`config.mk`:
```
export PLATFORM = asap7
export DESIGN_NAME = cmd_pwm_gen
export DESIGN_NICKNAME = d
export VERILOG_FILES = /design/src/rtl/cmd_pwm_pkg.sv /design/src/rtl/cmd_pwm_gen_tick_prescaler.sv /design/src/rtl/cmd_pwm_gen.sv
export SDC_FILE = /design/constraint.sdc
export NUM_CORES = 1
export LEC_CHECK = 0
export BUFFER_PORTS_ARGS = -buffer_cell BUFx2_ASAP7_75t_R
export CAP_MARGIN = 20
export CORE_ASPECT_RATIO = 0.5
export CORE_UTILIZATION = 35
export CORNER = TC
export DETAILED_ROUTE_END_ITERATION = 10
export PLACE_DENSITY = 0.61
export SKIP_CTS_REPAIR_TIMING = 1
export SYNTH_ARGS = -nofsm -noshare
export SYNTH_HDL_FRONTEND = slang
export SYNTH_SLANG_ARGS = --single-unit
```
`constraint.sdc`:
```
# times in ps, capacitances in fF
create_clock -name clk -period 719 [get_ports clk]
set_clock_uncertainty 20 [all_clocks]
set_input_delay 35.95 -clock clk [delete_from_list [all_inputs] [get_ports clk]]
set_output_delay 35.95 -clock clk [all_outputs]
set_load 2 [all_outputs]
```
`src/rtl/cmd_pwm_pkg.sv`:
```
// Shared types and helpers for the command-driven PWM generator.
package cmd_pwm_pkg;

   typedef logic [6:0] duty_t;

   localparam int unsigned PWM_STEPS = 100;
   localparam int unsigned DIGIT_MAX = 9;

   typedef struct packed {
      logic  valid;
      duty_t duty;
   } cmd_dec_t;

   // Duty is only meaningful when valid; out-of-range digits are truncated harmlessly.
   function automatic cmd_dec_t digits_to_duty(input logic [7:0] tens, input logic [7:0] ones);
      cmd_dec_t r;
      r.valid = (tens <= 8'(DIGIT_MAX)) && (ones <= 8'(DIGIT_MAX));
      r.duty  = duty_t'(tens) * 7'd10 + duty_t'(ones);
      return r;
   endfunction

endpackage

```
`src/rtl/cmd_pwm_gen_tick_prescaler.sv`:
```
// Free-running prescaler producing a one-cycle tick every PRESCALE clocks.
module tick_prescaler #(
   parameter int unsigned PRESCALE = 500
) (
   input  logic clk,
   input  logic rst_n,
   output logic tick
);

   localparam int unsigned CW = (PRESCALE > 1) ? $clog2(PRESCALE) : 1;
   localparam logic [CW-1:0] LAST = CW'(PRESCALE - 1);

   logic [CW-1:0] count;

   assign tick = (count == LAST);

   always_ff @(posedge clk or negedge rst_n) begin
      if (!rst_n)    count <= '0;
      else if (tick) count <= '0;
      else           count <= count + 1'b1;
   end

endmodule

```
`src/rtl/cmd_pwm_gen.sv`:
```
// Decimal-digit motor command to slew-limited 100-step PWM.
// Optional command watchdog compiled in with CMD_WDOG_EN.
module cmd_pwm_gen
   import cmd_pwm_pkg::*;
#(
   parameter int unsigned PRESCALE     = 500,
   parameter int unsigned MAX_STEP     = 5,
   parameter int unsigned WDOG_PERIODS = 1000
) (
   input  logic        clk,
   input  logic        rst_n,
   input  logic        cmd_valid,
   input  logic [15:0] cmd,
   output logic        pwm_out,
   output logic [6:0]  duty_o,
   output logic [6:0]  target_o,
   output logic        ramping,
   output logic        cmd_err,
   output logic        wdog_trip
);

   localparam duty_t LAST_STEP  = duty_t'(PWM_STEPS - 1);
   localparam duty_t MAX_STEP_D = duty_t'(MAX_STEP);

   logic     tick;
   logic     boundary;
   duty_t    step;
   duty_t    target;
   duty_t    active;
   duty_t    next_active;
   duty_t    diff;
   cmd_dec_t dec;

   tick_prescaler #(.PRESCALE(PRESCALE)) u_prescaler (
      .clk  (clk),
      .rst_n(rst_n),
      .tick (tick)
   );

   assign dec      = digits_to_duty(cmd[15:8], cmd[7:0]);
   assign boundary = tick && (step == LAST_STEP);

   always_ff @(posedge clk or negedge rst_n) begin
      if (!rst_n)    step <= '0;
      else if (tick) step <= (step == LAST_STEP) ? '0 : step + 1'b1;
   end

   always_comb begin
      next_active = active;
      diff        = '0;
      if (target > active) begin
         diff        = target - active;
         next_active = (diff <= MAX_STEP_D) ? target : active + MAX_STEP_D;
      end else if (target < active) begin
         diff        = active - target;
         next_active = (diff <= MAX_STEP_D) ? target : active - MAX_STEP_D;
      end
   end

   always_ff @(posedge clk or negedge rst_n) begin
      if (!rst_n) begin
         active  <= '0;
         pwm_out <= 1'b0;
         cmd_err <= 1'b0;
      end else begin
         if (boundary) active <= next_active;
         pwm_out <= (step < active);
         cmd_err <= cmd_valid && !dec.valid;
      end
   end

`ifdef CMD_WDOG_EN
   localparam int unsigned WW = $clog2(WDOG_PERIODS + 1);
   localparam logic [WW-1:0] WDOG_LIMIT = WW'(WDOG_PERIODS);

   logic [WW-1:0] wdog_cnt;

   // Trip is taken on the boundary that brings the count to the limit, so the
   // flag is visible right after that boundary; a valid command always wins.
   always_ff @(posedge clk or negedge rst_n) begin
      if (!rst_n) begin
         target    <= '0;
         wdog_cnt  <= '0;
         wdog_trip <= 1'b0;
      end else if (cmd_valid && dec.valid) begin
         target    <= dec.duty;
         wdog_cnt  <= '0;
         wdog_trip <= 1'b0;
      end else if (boundary && (wdog_cnt != WDOG_LIMIT)) begin
         wdog_cnt <= wdog_cnt + 1'b1;
         if (wdog_cnt == WDOG_LIMIT - 1'b1) begin
            target    <= '0;
            wdog_trip <= 1'b1;
         end
      end
   end
`else
   logic unused_wdog_param;

   assign unused_wdog_param = (WDOG_PERIODS == 0);
   assign wdog_trip         = 1'b0;

   always_ff @(posedge clk or negedge rst_n) begin
      if (!rst_n)                    target <= '0;
      else if (cmd_valid && dec.valid) target <= dec.duty;
   end
`endif

   assign duty_o   = active;
   assign target_o = target;
   assign ramping  = (active != target);

endmodule

```
==> qor.yml, run 1 <==
floorplan:
  dieArea_um2: 179
  die_w_um: 17.9
  start_util_pct: 35.7
  num_io_pins: 37
  fp.dieH_um: 9.96
  fp-row-count: 29
  core_area_um2: 124
timing:
  finalHoldWorstSlack_ps: -5.52
  min_period_ps: 475
  fin_ws_ps: 244
  slew_headroom_pct: 53.5
  fin_crit_sh_pct: 66.0
  max_freq_mhz: 2110
  fin_tns_setup_ps: 0
  drv_slew: 0
  worstMarginPinSlew_ps: 149
  rsz0062_at_grt: "false"
  setup_viol: 0
  final_hold_viol_count: 12
routing:
  m2_length_um: 404
  first_pass_iters: 4
  drt_iter0_drc: 87
  ant_nets: 0
  drt-total-wl_um: 942
  wl_m3_um: 453
  vias_per_cell: 7.31
  drc: 0
  wl_m4_um: 61
  wl_per_cell_um: 2.10
  vias: 3275
yosys:
  yosys_warnings: 1
  synth_top_cells_by_area: "DFFASRHQNx1 27%, XNOR2x2 10%, NAND2x1 3.9%"
  synth_top_area_share_pct: 27.3
  ys_seq_area_share_pct: 27.3
  netlist_area_um2: 44.4
  synthArstFlopShare_pct: 100
  ys_types: 44
  syn_inst: 330
  synthFlopType: "DFFASRHQNx1"
  avgSynthCellArea_um2: 0.134
  synth_top_cell_by_area: "DFFASRHQNx1"
  ys_ff_latch: 32
critical_path:
  worst-path-max-fanout: 12
  end_kind: "flop"
  reg2reg_setup_slack_ps: 244
  cp.arrival_ps: 490
  required_ps: 734
  r2r-end: "duty_o[2]$_DFFE_PN0P_"
  cp-start-kind: "flop"
  rr_startpoint: "duty_o[0]$_DFFE_PN0P_"
  reg2regPathDepth: 10
  crit_type: "flop to flop"
grt:
  track_usage_pct: 6.50
  grt_max_degree: 33
  grt_pass1_vias: 2913
  grt_pass1_wl_mm: 1.48
  overflow: 0
job:
  maxCapViolations: 0
pwr:
  p_leak_nw: 44.3
  power.density_nw_per_um2: 2320
  p_total_mw: 0.115
  peakVddDrop_uv: 660
hold_path:
  holdCritPathClass: "input pin to asynchronous set/reset pin"
placement:
  place_congestion: 0.596
  dp_cells: 436
  io_buffers: 35
  placedInstanceArea_um2: 48.3
  dpl_worst_slack_ps: 250
  dp_hpwl_um: 721
layout:
  fin_util_pct: 39.8
  fin_area_um2: 49.5
  drive_above_1_share_pct: 42.6
  n_antenna_cell: 0
  final_cell_count_no_fill: 448
  area_growth_pct: 11.5
  nNetsFinal: 415
run_status:
  violations: "hold timing"
  status: "finished with violations"
cts:
  cts_tree: "done"
  cts_max_level: 2
  cts_root_buffer: "BUFx4"
  clk_pin_slew_ps: 23
  clk_path_buf_depth: 2
  cts_num_sinks: 32
  cts_buffers: 5
  insertion_delay_ps: 57
state kept, by name, summed over array words and instances, names as in the netlist:
name	cells
cmd_err	1
duty_o	7
pwm_out	1
step	7
target_o	7
u_prescaler.count	9
worst max path at each step:
stage,cells past startpoint,slack [ps],from,end
6_report,10,244,duty_o[0]$_DFFE_PN0P_,duty_o[2]$_DFFE_PN0P_
3_3_place_gp,10,251,duty_o[0]$_DFFE_PN0P_,duty_o[5]$_DFFE_PN0P_
3_5_place_dp,10,250,duty_o[0]$_DFFE_PN0P_,duty_o[4]$_DFFE_PN0P_
5_1_grt,10,235,duty_o[0]$_DFFE_PN0P_,duty_o[2]$_DFFE_PN0P_
2_1_floorplan,12,278,target_o[0]$_DFFE_PN0P_,duty_o[3]$_DFFE_PN0P_
4_1_cts,10,248,duty_o[0]$_DFFE_PN0P_,duty_o[2]$_DFFE_PN0P_
synthesized netlist by cell type, types with 2 or more instances:
| cell | number |
|---|---|
| XNOR2x2 | 29 |
| MAJx2 | 13 |
| AND4x1 | 6 |
| FAx1 | 7 |
| AO21x1 | 14 |
| NOR2x1 | 5 |
| OR2x2 | 3 |
| OR5x1 | 4 |
| BUFx3 | 6 |
| OA211x2 | 15 |
| INVx1 | 27 |
| XOR2x2 | 10 |
| AND3x1 | 16 |
| AO211x2 | 3 |
| AND2x2 | 18 |
| NAND2x1 | 20 |
| AOI211x1 | 4 |
| OAI21x1 | 7 |
| BUFx6f | 3 |
| AO32x1 | 2 |
| OA21x2 | 11 |
| AO221x1 | 3 |
| OR3x1 | 19 |
| INVx2 | 8 |
| DFFASRHQNx1 | 32 |
| OR4x1 | 16 |
| AO22x1 | 5 |
| BUFx2 | 8 |
placed cells by master, fill, tap and decap left out, drive strengths merged, types with 2 or more instances in the layout:
| cell type | netlist | routed |
|---|---|---|
| FA | 7 | 7 |
| AO221 | 3 | 3 |
| BUF | 18 | 46 |
| AO211 | 3 | 3 |
| OA21 | 11 | 11 |
| XNOR2 | 30 | 30 |
| XOR2 | 10 | 10 |
| AO32 | 2 | 2 |
| AO22 | 5 | 5 |
| OR2 | 3 | 3 |
| TIEHI | 1 | 32 |
| OR3 | 19 | 19 |
| NOR2 | 5 | 5 |
| DFFASRHQN | 32 | 32 |
| NAND2 | 20 | 20 |
| OR5 | 4 | 4 |
| INV | 37 | 38 |
| MAJ | 13 | 13 |
| AO21 | 14 | 14 |
| OA211 | 15 | 15 |
| AND3 | 16 | 16 |
| OAI21 | 7 | 7 |
| AND2 | 19 | 19 |
| OR4 | 17 | 17 |
| AND4 | 6 | 6 |
| AOI211 | 4 | 4 |
worst max-delay path, cell delays in order, from the launching register on:
cell         delay [ps]
DFFASRHQNx1          99
AND2x2               41
FAx1                 20
INVx1                23
MAJx2                33
AO221x1              35
AND3x1               20
OR5x1                72
OR3x1                37
OA211x2              36
AOI211x1             14
cell families after synthesis:
kind of cell,synth area share (%)
adders and majority gates,7.06
xor gates and xnor gates,14.5
DFF,27.3
buffers and inverters,7.82
AOI/OAI and AO/OA,20.1
other,0.197
and+or+nand+nor,23.0
layout make-up:
cell class              count  area (um^2)
fillers                   659         74.8
multi-input cells         241         28.7
flip-flops and latches     32         12.1
repair buffers             39         2.84
inverters                  37         1.81
well taps                  58         1.69
tie cells                  33         1.44
clock buffers               7        0.787
clock inverters             1       0.0729
where the power goes:
part	total [mW]	switching, mW	internal [mW]
logic	0.0421	0.0228	0.0192
clock network	0.0397	0.0195	0.0203
registers	0.0328	0.00130	0.0315
total	0.115	0.0436	0.0710
metal layers:
layer,vias up,GRT usage [%],share of wire [%]
M1,1228,-,-
M2,1850,15.7,43
M3,167,12.6,48
M4,30,1.68,6.5
M5,0,1.56,2.4
M6,0,0,0
M7,-,0,0
No activity file was read; power rests on OpenSTA's default activity.
==> run 2, diff against run 1 <==
Settings changed: ABC_AREA from default to 1, PLACE_DENSITY 0.61 to 0.63.
Clock period 719 ps to 406 ps, I/O delays scaled along.
==> qor.yml, run 2 <==
run_status:
  status: "finished with violations"  # unchanged
  violations: "hold timing"  # unchanged
layout:
  fin_util_pct: 41.5  # was 39.8%
  nFillCells: 686  # was 659
  n_antenna_cell: 0  # unchanged
  final_common_cell: "INVx1"  # was BUFx2
  final_cell_mix: "48 x INVx1, 44 x NAND2x1, 44 x BUFx2, 36 x AOI21x1, 35 x NOR2x1"  # was 40 x BUFx2, 32 x DFFASRHQNx1, 32 x TIEHIx1, 29 x XNOR2x2, 27 x INVx1
  register_area_um2: 12.1  # unchanged
  drive_above_1_share_pct: 31.8  # was 42.6%
  nNetsFinal: 493  # was 415
  area_growth_pct: 16.4  # was 11.5%
  fin_area_um2: 55.2  # was 49.5 um^2
  largest_reg_flops: 9  # unchanged
  regMostFlops: "u_prescaler.count"  # unchanged
  multi_input_area_um2: 30.7  # was 28.7 um^2
routing:
  wl_m4_um: 60  # was 61 um
  vias_per_cell: 6.37  # was 7.31
  top_layer_used: "M5"  # unchanged
  first_pass_iters: 2  # was 4
  ant_nets: 0  # unchanged
  drc: 0  # unchanged
  drt-total-wl_um: 917  # was 942 um
  m2_length_um: 397  # was 404 um
  wl_per_cell_um: 1.74  # was 2.10 um
  vias: 3363  # was 3275
  wl_m3_um: 431  # was 453 um
  drt_iter0_drc: 39  # was 87
yosys:
  synth_common_cells: "48 x INVx1, 44 x NAND2x1, 36 x AOI21x1, 35 x NOR2x1, 34 x XOR2x2"  # was 32 x DFFASRHQNx1, 29 x XNOR2x2, 27 x INVx1, 20 x NAND2x1, 19 x OR3x1
  ys_seq_area_share_pct: 25.6  # was 27.3%
  syn_inst: 374  # was 330
  synthArstFlopShare_pct: 100  # unchanged
  synth_top_cells_by_area: "DFFASRHQNx1 26%, XOR2x2 12%, AOI21x1 8.9%"  # was DFFASRHQNx1 27%, XNOR2x2 10%, NAND2x1 3.9%
  ys_types: 39  # was 44
  ys_ff_latch: 32  # unchanged
  synthFlopType: "DFFASRHQNx1"  # unchanged
  synth_top_cell_by_area: "DFFASRHQNx1"  # unchanged
  yosys_warnings: 1  # unchanged
  avgSynthCellArea_um2: 0.127  # was 0.134 um^2
  synth_top_area_share_pct: 25.6  # was 27.3%
  netlist_area_um2: 47.4  # was 44.4 um^2
  synth.most_common_cell: "INVx1"  # was DFFASRHQNx1
critical_path:
  crit_end: "duty_o[0]$_DFFE_PN0P_"  # was duty_o[2]$_DFFE_PN0P_
  rr_startpoint: "duty_o[0]$_DFFE_PN0P_"  # unchanged
  worst-path-max-fanout: 11  # was 12
  crit_type: "flop to flop"  # unchanged
  r2r-end: "duty_o[0]$_DFFE_PN0P_"  # was duty_o[2]$_DFFE_PN0P_
  reg2reg_setup_slack_ps: 22  # was 244 ps
  cp-start-kind: "flop"  # unchanged
  required_ps: 427  # was 734 ps
  cp.arrival_ps: 405  # was 490 ps
  reg2regPathDepth: 13  # was 10
  end_kind: "flop"  # unchanged
  crit_start: "duty_o[0]$_DFFE_PN0P_"  # unchanged
placement:
  dp_hpwl_um: 760  # was 721 um
  io_buffers: 35  # unchanged
  placedInstanceArea_um2: 53.4  # was 48.3 um^2
  dpl_worst_slack_ps: 7.77  # was 250 ps
  place_congestion: 0.550  # was 0.596
cts:
  clk_pin_slew_ps: 23  # about the same
  cts_num_sinks: 32  # unchanged
  cts_max_level: 2  # unchanged
  cts_buffers: 5  # unchanged
  cts_tree: "done"  # unchanged
  cts_root_buffer: "BUFx4"  # unchanged
  clk_path_buf_depth: 2  # unchanged
  insertion_delay_ps: 56  # was 57 ps
timing:
  rsz0062_at_grt: "false"  # unchanged
  setup_viol: 0  # unchanged
  fin_crit_sh_pct: 94.6  # was 66.0%
  final_hold_viol_count: 7  # was 12
  drv_slew: 0  # unchanged
  finalHoldWorstSlack_ps: -6.25  # was -5.52 ps
  slew_headroom_pct: 55.4  # was 53.5%
  max_freq_mhz: 2600  # was 2110 MHz
  fin_ws_ps: 21.8  # was 244 ps
  min_period_ps: 384  # was 475 ps
  worstMarginPinSlew_ps: 143  # was 149 ps
floorplan:
  num_io_pins: 37  # unchanged
  core_area_um2: 133  # was 124 um^2
  fp.dieH_um: 10.2  # was 9.96 um
  fp-row-count: 30  # was 29
  die_w_um: 18.5  # was 17.9 um
  dieArea_um2: 189  # was 179 um^2
  start_util_pct: 35.7  # about the same
grt:
  grt_pass1_wl_mm: 1.49  # was 1.48 mm
  grt_pass1_vias: 3121  # was 2913
  grt_max_degree: 33  # unchanged
  track_usage_pct: 6.16  # was 6.50%
  overflow: 0  # unchanged
pwr:
  p_leak_nw: 51.3  # was 44.3 nW
  power.density_nw_per_um2: 4320  # was 2320 nW/um^2
  peakVddDrop_uv: 1300  # was 660 uV
job:
  maxCapViolations: 0  # unchanged
hold_path:
  holdCritPathClass: "input pin to asynchronous set/reset pin"  # unchanged
run 2: cell families (layout without fill, tap and decap cells):
logic type	count (synthesis)	count (layout)	synth area share (%)
flops	32	32	25.6
xor+xnor	39	39	13.2
simple gates	132	132	26.8
other cells	2	33	0.185
buf+inv	73	136	9.44
fa+ha+maj	7	7	3.01
compound gates	89	89	21.8
run 2: power by group:
part	switching, mW	internal, mW
clock	0.0337	0.0359
combinational	0.0693	0.0433
sequential	0.00102	0.0552
total	0.104	0.134
run 2: worst min-delay path by stage:
stage                                  to  slack, ps
finish              duty_o[5]$_DFFE_PN0P_         -6
global route        duty_o[5]$_DFFE_PN0P_        0.4
CTS                 duty_o[5]$_DFFE_PN0P_        -33
detailed placement  duty_o[5]$_DFFE_PN0P_         30
global placement    duty_o[5]$_DFFE_PN0P_         29
floorplan               cmd_err$_DFF_PN0_        -21
run 2: final cells by class:
cell class | count | share of cell area (%)
tie cells | 33 | 2.62
clock inverters | 1 | 0.132
flip-flops and latches | 32 | 22.0
inverters | 61 | 5.42
repair buffers | 67 | 9.59
clock buffers | 7 | 1.43
multi-input cells | 267 | 55.7
well taps | 60 | 3.17
run 2: metal layers:
layer | up-vias | global-route usage [%]
M1 | 1331 | -
M2 | 1829 | 15.1
M3 | 167 | 11.9
M4 | 36 | 1.32
M5 | 0 | 1.44
M6 | 0 | 0
M7 | - | 0
run 2: critical path, stage by stage, from the launching register on:
cell and delay, ps:
DFFASRHQNx1 73, NAND2x1 25, INVx1 15, FAx1 38, BUFx3 32, NAND3x1 15
AOI21x1 17, OAI21x1 15, NOR2x2 17, INVx3 11, NOR2x2 31, BUFx3 31
AOI21x1 11, OAI21x1 13
run 2: metrics by stage:
step,cells,hold WS [ps],setup TNS (ps),power (mW)
global placement,509,29.3,0,0.169
global route,528,0.437,0,0.249
floorplan,405,-20.9,-12.5,0.155
CTS,517,-33.1,0,0.239
detailed placement,509,29.7,0,0.170
finish,528,-6.25,0,0.239
==> run 3, diff against run 2 <==
Settings changed: REMOVE_ABC_BUFFERS from default to 1.
==> qor.yml, run 3 (synthesis gave the netlist of run 2 again) <==
run_status:
  status: "finished with violations"  # unchanged
  violations: "hold timing"  # unchanged
routing:
  drc: 0  # unchanged
  wl_per_cell_um: 1.76  # was 1.74 um
  vias_per_cell: 6.40  # was 6.37
  first_pass_iters: 4  # was 2
  drt-total-wl_um: 919  # was 917 um
  ant_nets: 0  # unchanged
  drt_iter0_drc: 45  # was 39
  vias: 3340  # was 3363
grt:
  overflow: 0  # unchanged
  grt_max_degree: 33  # unchanged
  grt_pass1_vias: 3123  # was 3121
  grt_use_m4_pct: 1.09  # was 1.32%
  busiest_layer: "M2"  # unchanged
  use_m2_pct: 15.2  # was 15.1%
  grt_use_m3_pct: 12.0  # was 11.9%
  grt_pass1_wl_mm: 1.51  # was 1.49 mm
  track_usage_pct: 6.21  # was 6.16%
cts:
  cts_max_level: 2  # unchanged
  clk_pin_slew_ps: 22  # was 23 ps
  insertion_delay_ps: 54  # was 56 ps
  clk_path_buf_depth: 2  # unchanged
  cts_buffers: 5  # unchanged
  cts_num_sinks: 32  # unchanged
  cts_root_buffer: "BUFx4"  # unchanged
  cts_tree: "done"  # unchanged
floorplan:
  num_io_pins: 37  # unchanged
  die_w_um: 18.5  # unchanged
  core_area_um2: 133  # unchanged
  start_util_pct: 35.7  # unchanged
  fp-row-count: 30  # unchanged
  fp.dieH_um: 10.2  # unchanged
  dieArea_um2: 189  # unchanged
placement:
  placedInstanceArea_um2: 53.2  # was 53.4 um^2
  io_buffers: 35  # unchanged
  place_congestion: 0.561  # was 0.550
  dp_cells: 506  # was 509
  dp_hpwl_um: 762  # was 760 um
timing:
  setup_viol: 0  # unchanged
  worstMarginPinSlew_ps: 152  # was 143 ps
  fin_tns_setup_ps: 0  # unchanged
  finalHoldWorstSlack_ps: -5.92  # was -6.25 ps
  drv_slew: 0  # unchanged
  fin_crit_sh_pct: 95.5  # was 94.6%
  rsz0062_at_grt: "false"  # unchanged
  min_period_ps: 388  # was 384 ps
  max_freq_mhz: 2580  # was 2600 MHz
  slew_headroom_pct: 52.4  # was 55.4%
  final_hold_viol_count: 6  # was 7
layout:
  final_common_cell: "INVx1"  # unchanged
  nFillCells: 654  # was 686
  fin_area_um2: 54.7  # was 55.2 um^2
  regMostFlops: "u_prescaler.count"  # unchanged
  register_area_um2: 12.1  # unchanged
  fin_util_pct: 41.2  # was 41.5%
  area_growth_pct: 15.4  # was 16.4%
  drive_above_1_share_pct: 31.0  # was 31.8%
  nNetsFinal: 487  # was 493
  multi_input_area_um2: 30.7  # unchanged
  largest_reg_flops: 9  # unchanged
  final_cell_count_no_fill: 522  # was 528
  n_antenna_cell: 0  # unchanged
  final_cell_mix: "48 x INVx1, 44 x NAND2x1, 40 x BUFx2, 36 x AOI21x1, 35 x NOR2x1"  # was 48 x INVx1, 44 x NAND2x1, 44 x BUFx2, 36 x AOI21x1, 35 x NOR2x1
critical_path:
  worstSetupPathDepth: 9  # was 13
  rr_startpoint: "target_o[5]$_DFFE_PN0P_"  # was duty_o[0]$_DFFE_PN0P_
  crit_start: "target_o[5]$_DFFE_PN0P_"  # was duty_o[0]$_DFFE_PN0P_
  end_kind: "flop"  # unchanged
  crit_family: "simple AND/OR/NAND/NOR gates"  # was buffers and inverters
  cp.arrival_ps: 407  # was 405 ps
  reg2regPathDepth: 9  # was 13
  required_ps: 425  # was 427 ps
  r2r-end: "duty_o[6]$_DFFE_PN0P_"  # was duty_o[0]$_DFFE_PN0P_
  cp-start-kind: "flop"  # unchanged
  crit_end: "duty_o[6]$_DFFE_PN0P_"  # was duty_o[0]$_DFFE_PN0P_
  crit_type: "flop to flop"  # unchanged
  slowest_delay_ps: 87  # was 73 ps
  critical_path_buf_inv_count: 2  # was 4
  reg2reg_setup_slack_ps: 18  # was 22 ps
  worst-path-max-fanout: 8  # was 11
  cp_cell_sequence: "XOR2x2 > NOR2x2 > NAND2x1 > OR4x1 > INVx1 > OR3x1 > INVx1 > OAI21x1 > NAND2x1"  # was NAND2x1 > INVx1 > FAx1 > BUFx3 > NAND3x1 > AOI21x1 > OAI21x1 > NOR2x2 > INVx3 > NOR2x2 > BUFx3 > AOI21x1 > OAI21x1
  crit_slowest_cell: "DFFASRHQNx1"  # unchanged
pwr:
  power.density_nw_per_um2: 4420  # was 4320 nW/um^2
  p_leak_nw: 50.3  # was 51.3 nW
  p_int_mw: 0.138  # was 0.134 mW
  pwr-share-seq_pct: 23.2  # was 23.6%
  p_sw_mw: 0.104  # about the same
  p_clk_share_pct: 30.0  # was 29.2%
  comb_power_share_pct: 46.8  # was 47.2%
  peakVddDrop_uv: 1460  # was 1300 uV
  switching_share_pct: 43.0  # was 43.6%
job:
  maxCapViolations: 0  # unchanged
hold_path:
  holdCritPathClass: "input pin to asynchronous set/reset pin"  # unchanged
==> run 3: through the flow <==
step	worst slack (ps)	total power [mW]
2_1_floorplan	-2.41	0.150
3_5_place_dp	12.6	0.170
5_1_grt	3.02	0.251
3_3_place_gp	13.3	0.170
6_report	18.1	0.242
4_1_cts	12.0	0.242
==> run 3: worst min path at each step <==
stage / depth (start not counted) / endpoint / from
CTS: 1 / duty_o[1]$_DFFE_PN0P_ / rst_n
global route: 4 / target_o[0]$_DFFE_PN0P_ / cmd[0]
finish: 3 / duty_o[1]$_DFFE_PN0P_ / rst_n
detailed placement: 1 / duty_o[1]$_DFFE_PN0P_ / rst_n
global placement: 1 / duty_o[1]$_DFFE_PN0P_ / rst_n
floorplan: 0 / cmd_err$_DFF_PN0_ / rst_n
==> run 3: layout make-up <==
cell class | instances | area share [%]
multi-input combinational | 267 | 56.1
sequential | 32 | 22.2
timing repair buffer | 61 | 8.69
inverter | 61 | 5.46
tap | 60 | 3.20
tie | 33 | 2.64
clock buffer | 7 | 1.57
clock inverter | 1 | 0.133
==> run 3: layer usage <==
layer	vias to the layer above	wire (um)
M5	0	40
M2	1827	377
M3	151	435
M7	-	0
M6	0	0
M4	42	65
M1	1320	-
==> run 3: tightest hold or removal path, stage by stage <==
cell,delay [ps]
BUFx2,13
BUFx2,16
BUFx2,61
==> run 3: power groups by stage <==
stage | Sequential [mW] | Clock (mW) | Combinational [mW]
finish | 0.0561 | 0.0725 | 0.113
global route | 0.0562 | 0.0763 | 0.119
CTS | 0.0564 | 0.0735 | 0.112
detailed placement | 0.0581 | 0 | 0.112
global placement | 0.0581 | 0 | 0.112
floorplan | 0.0584 | 0 | 0.0913
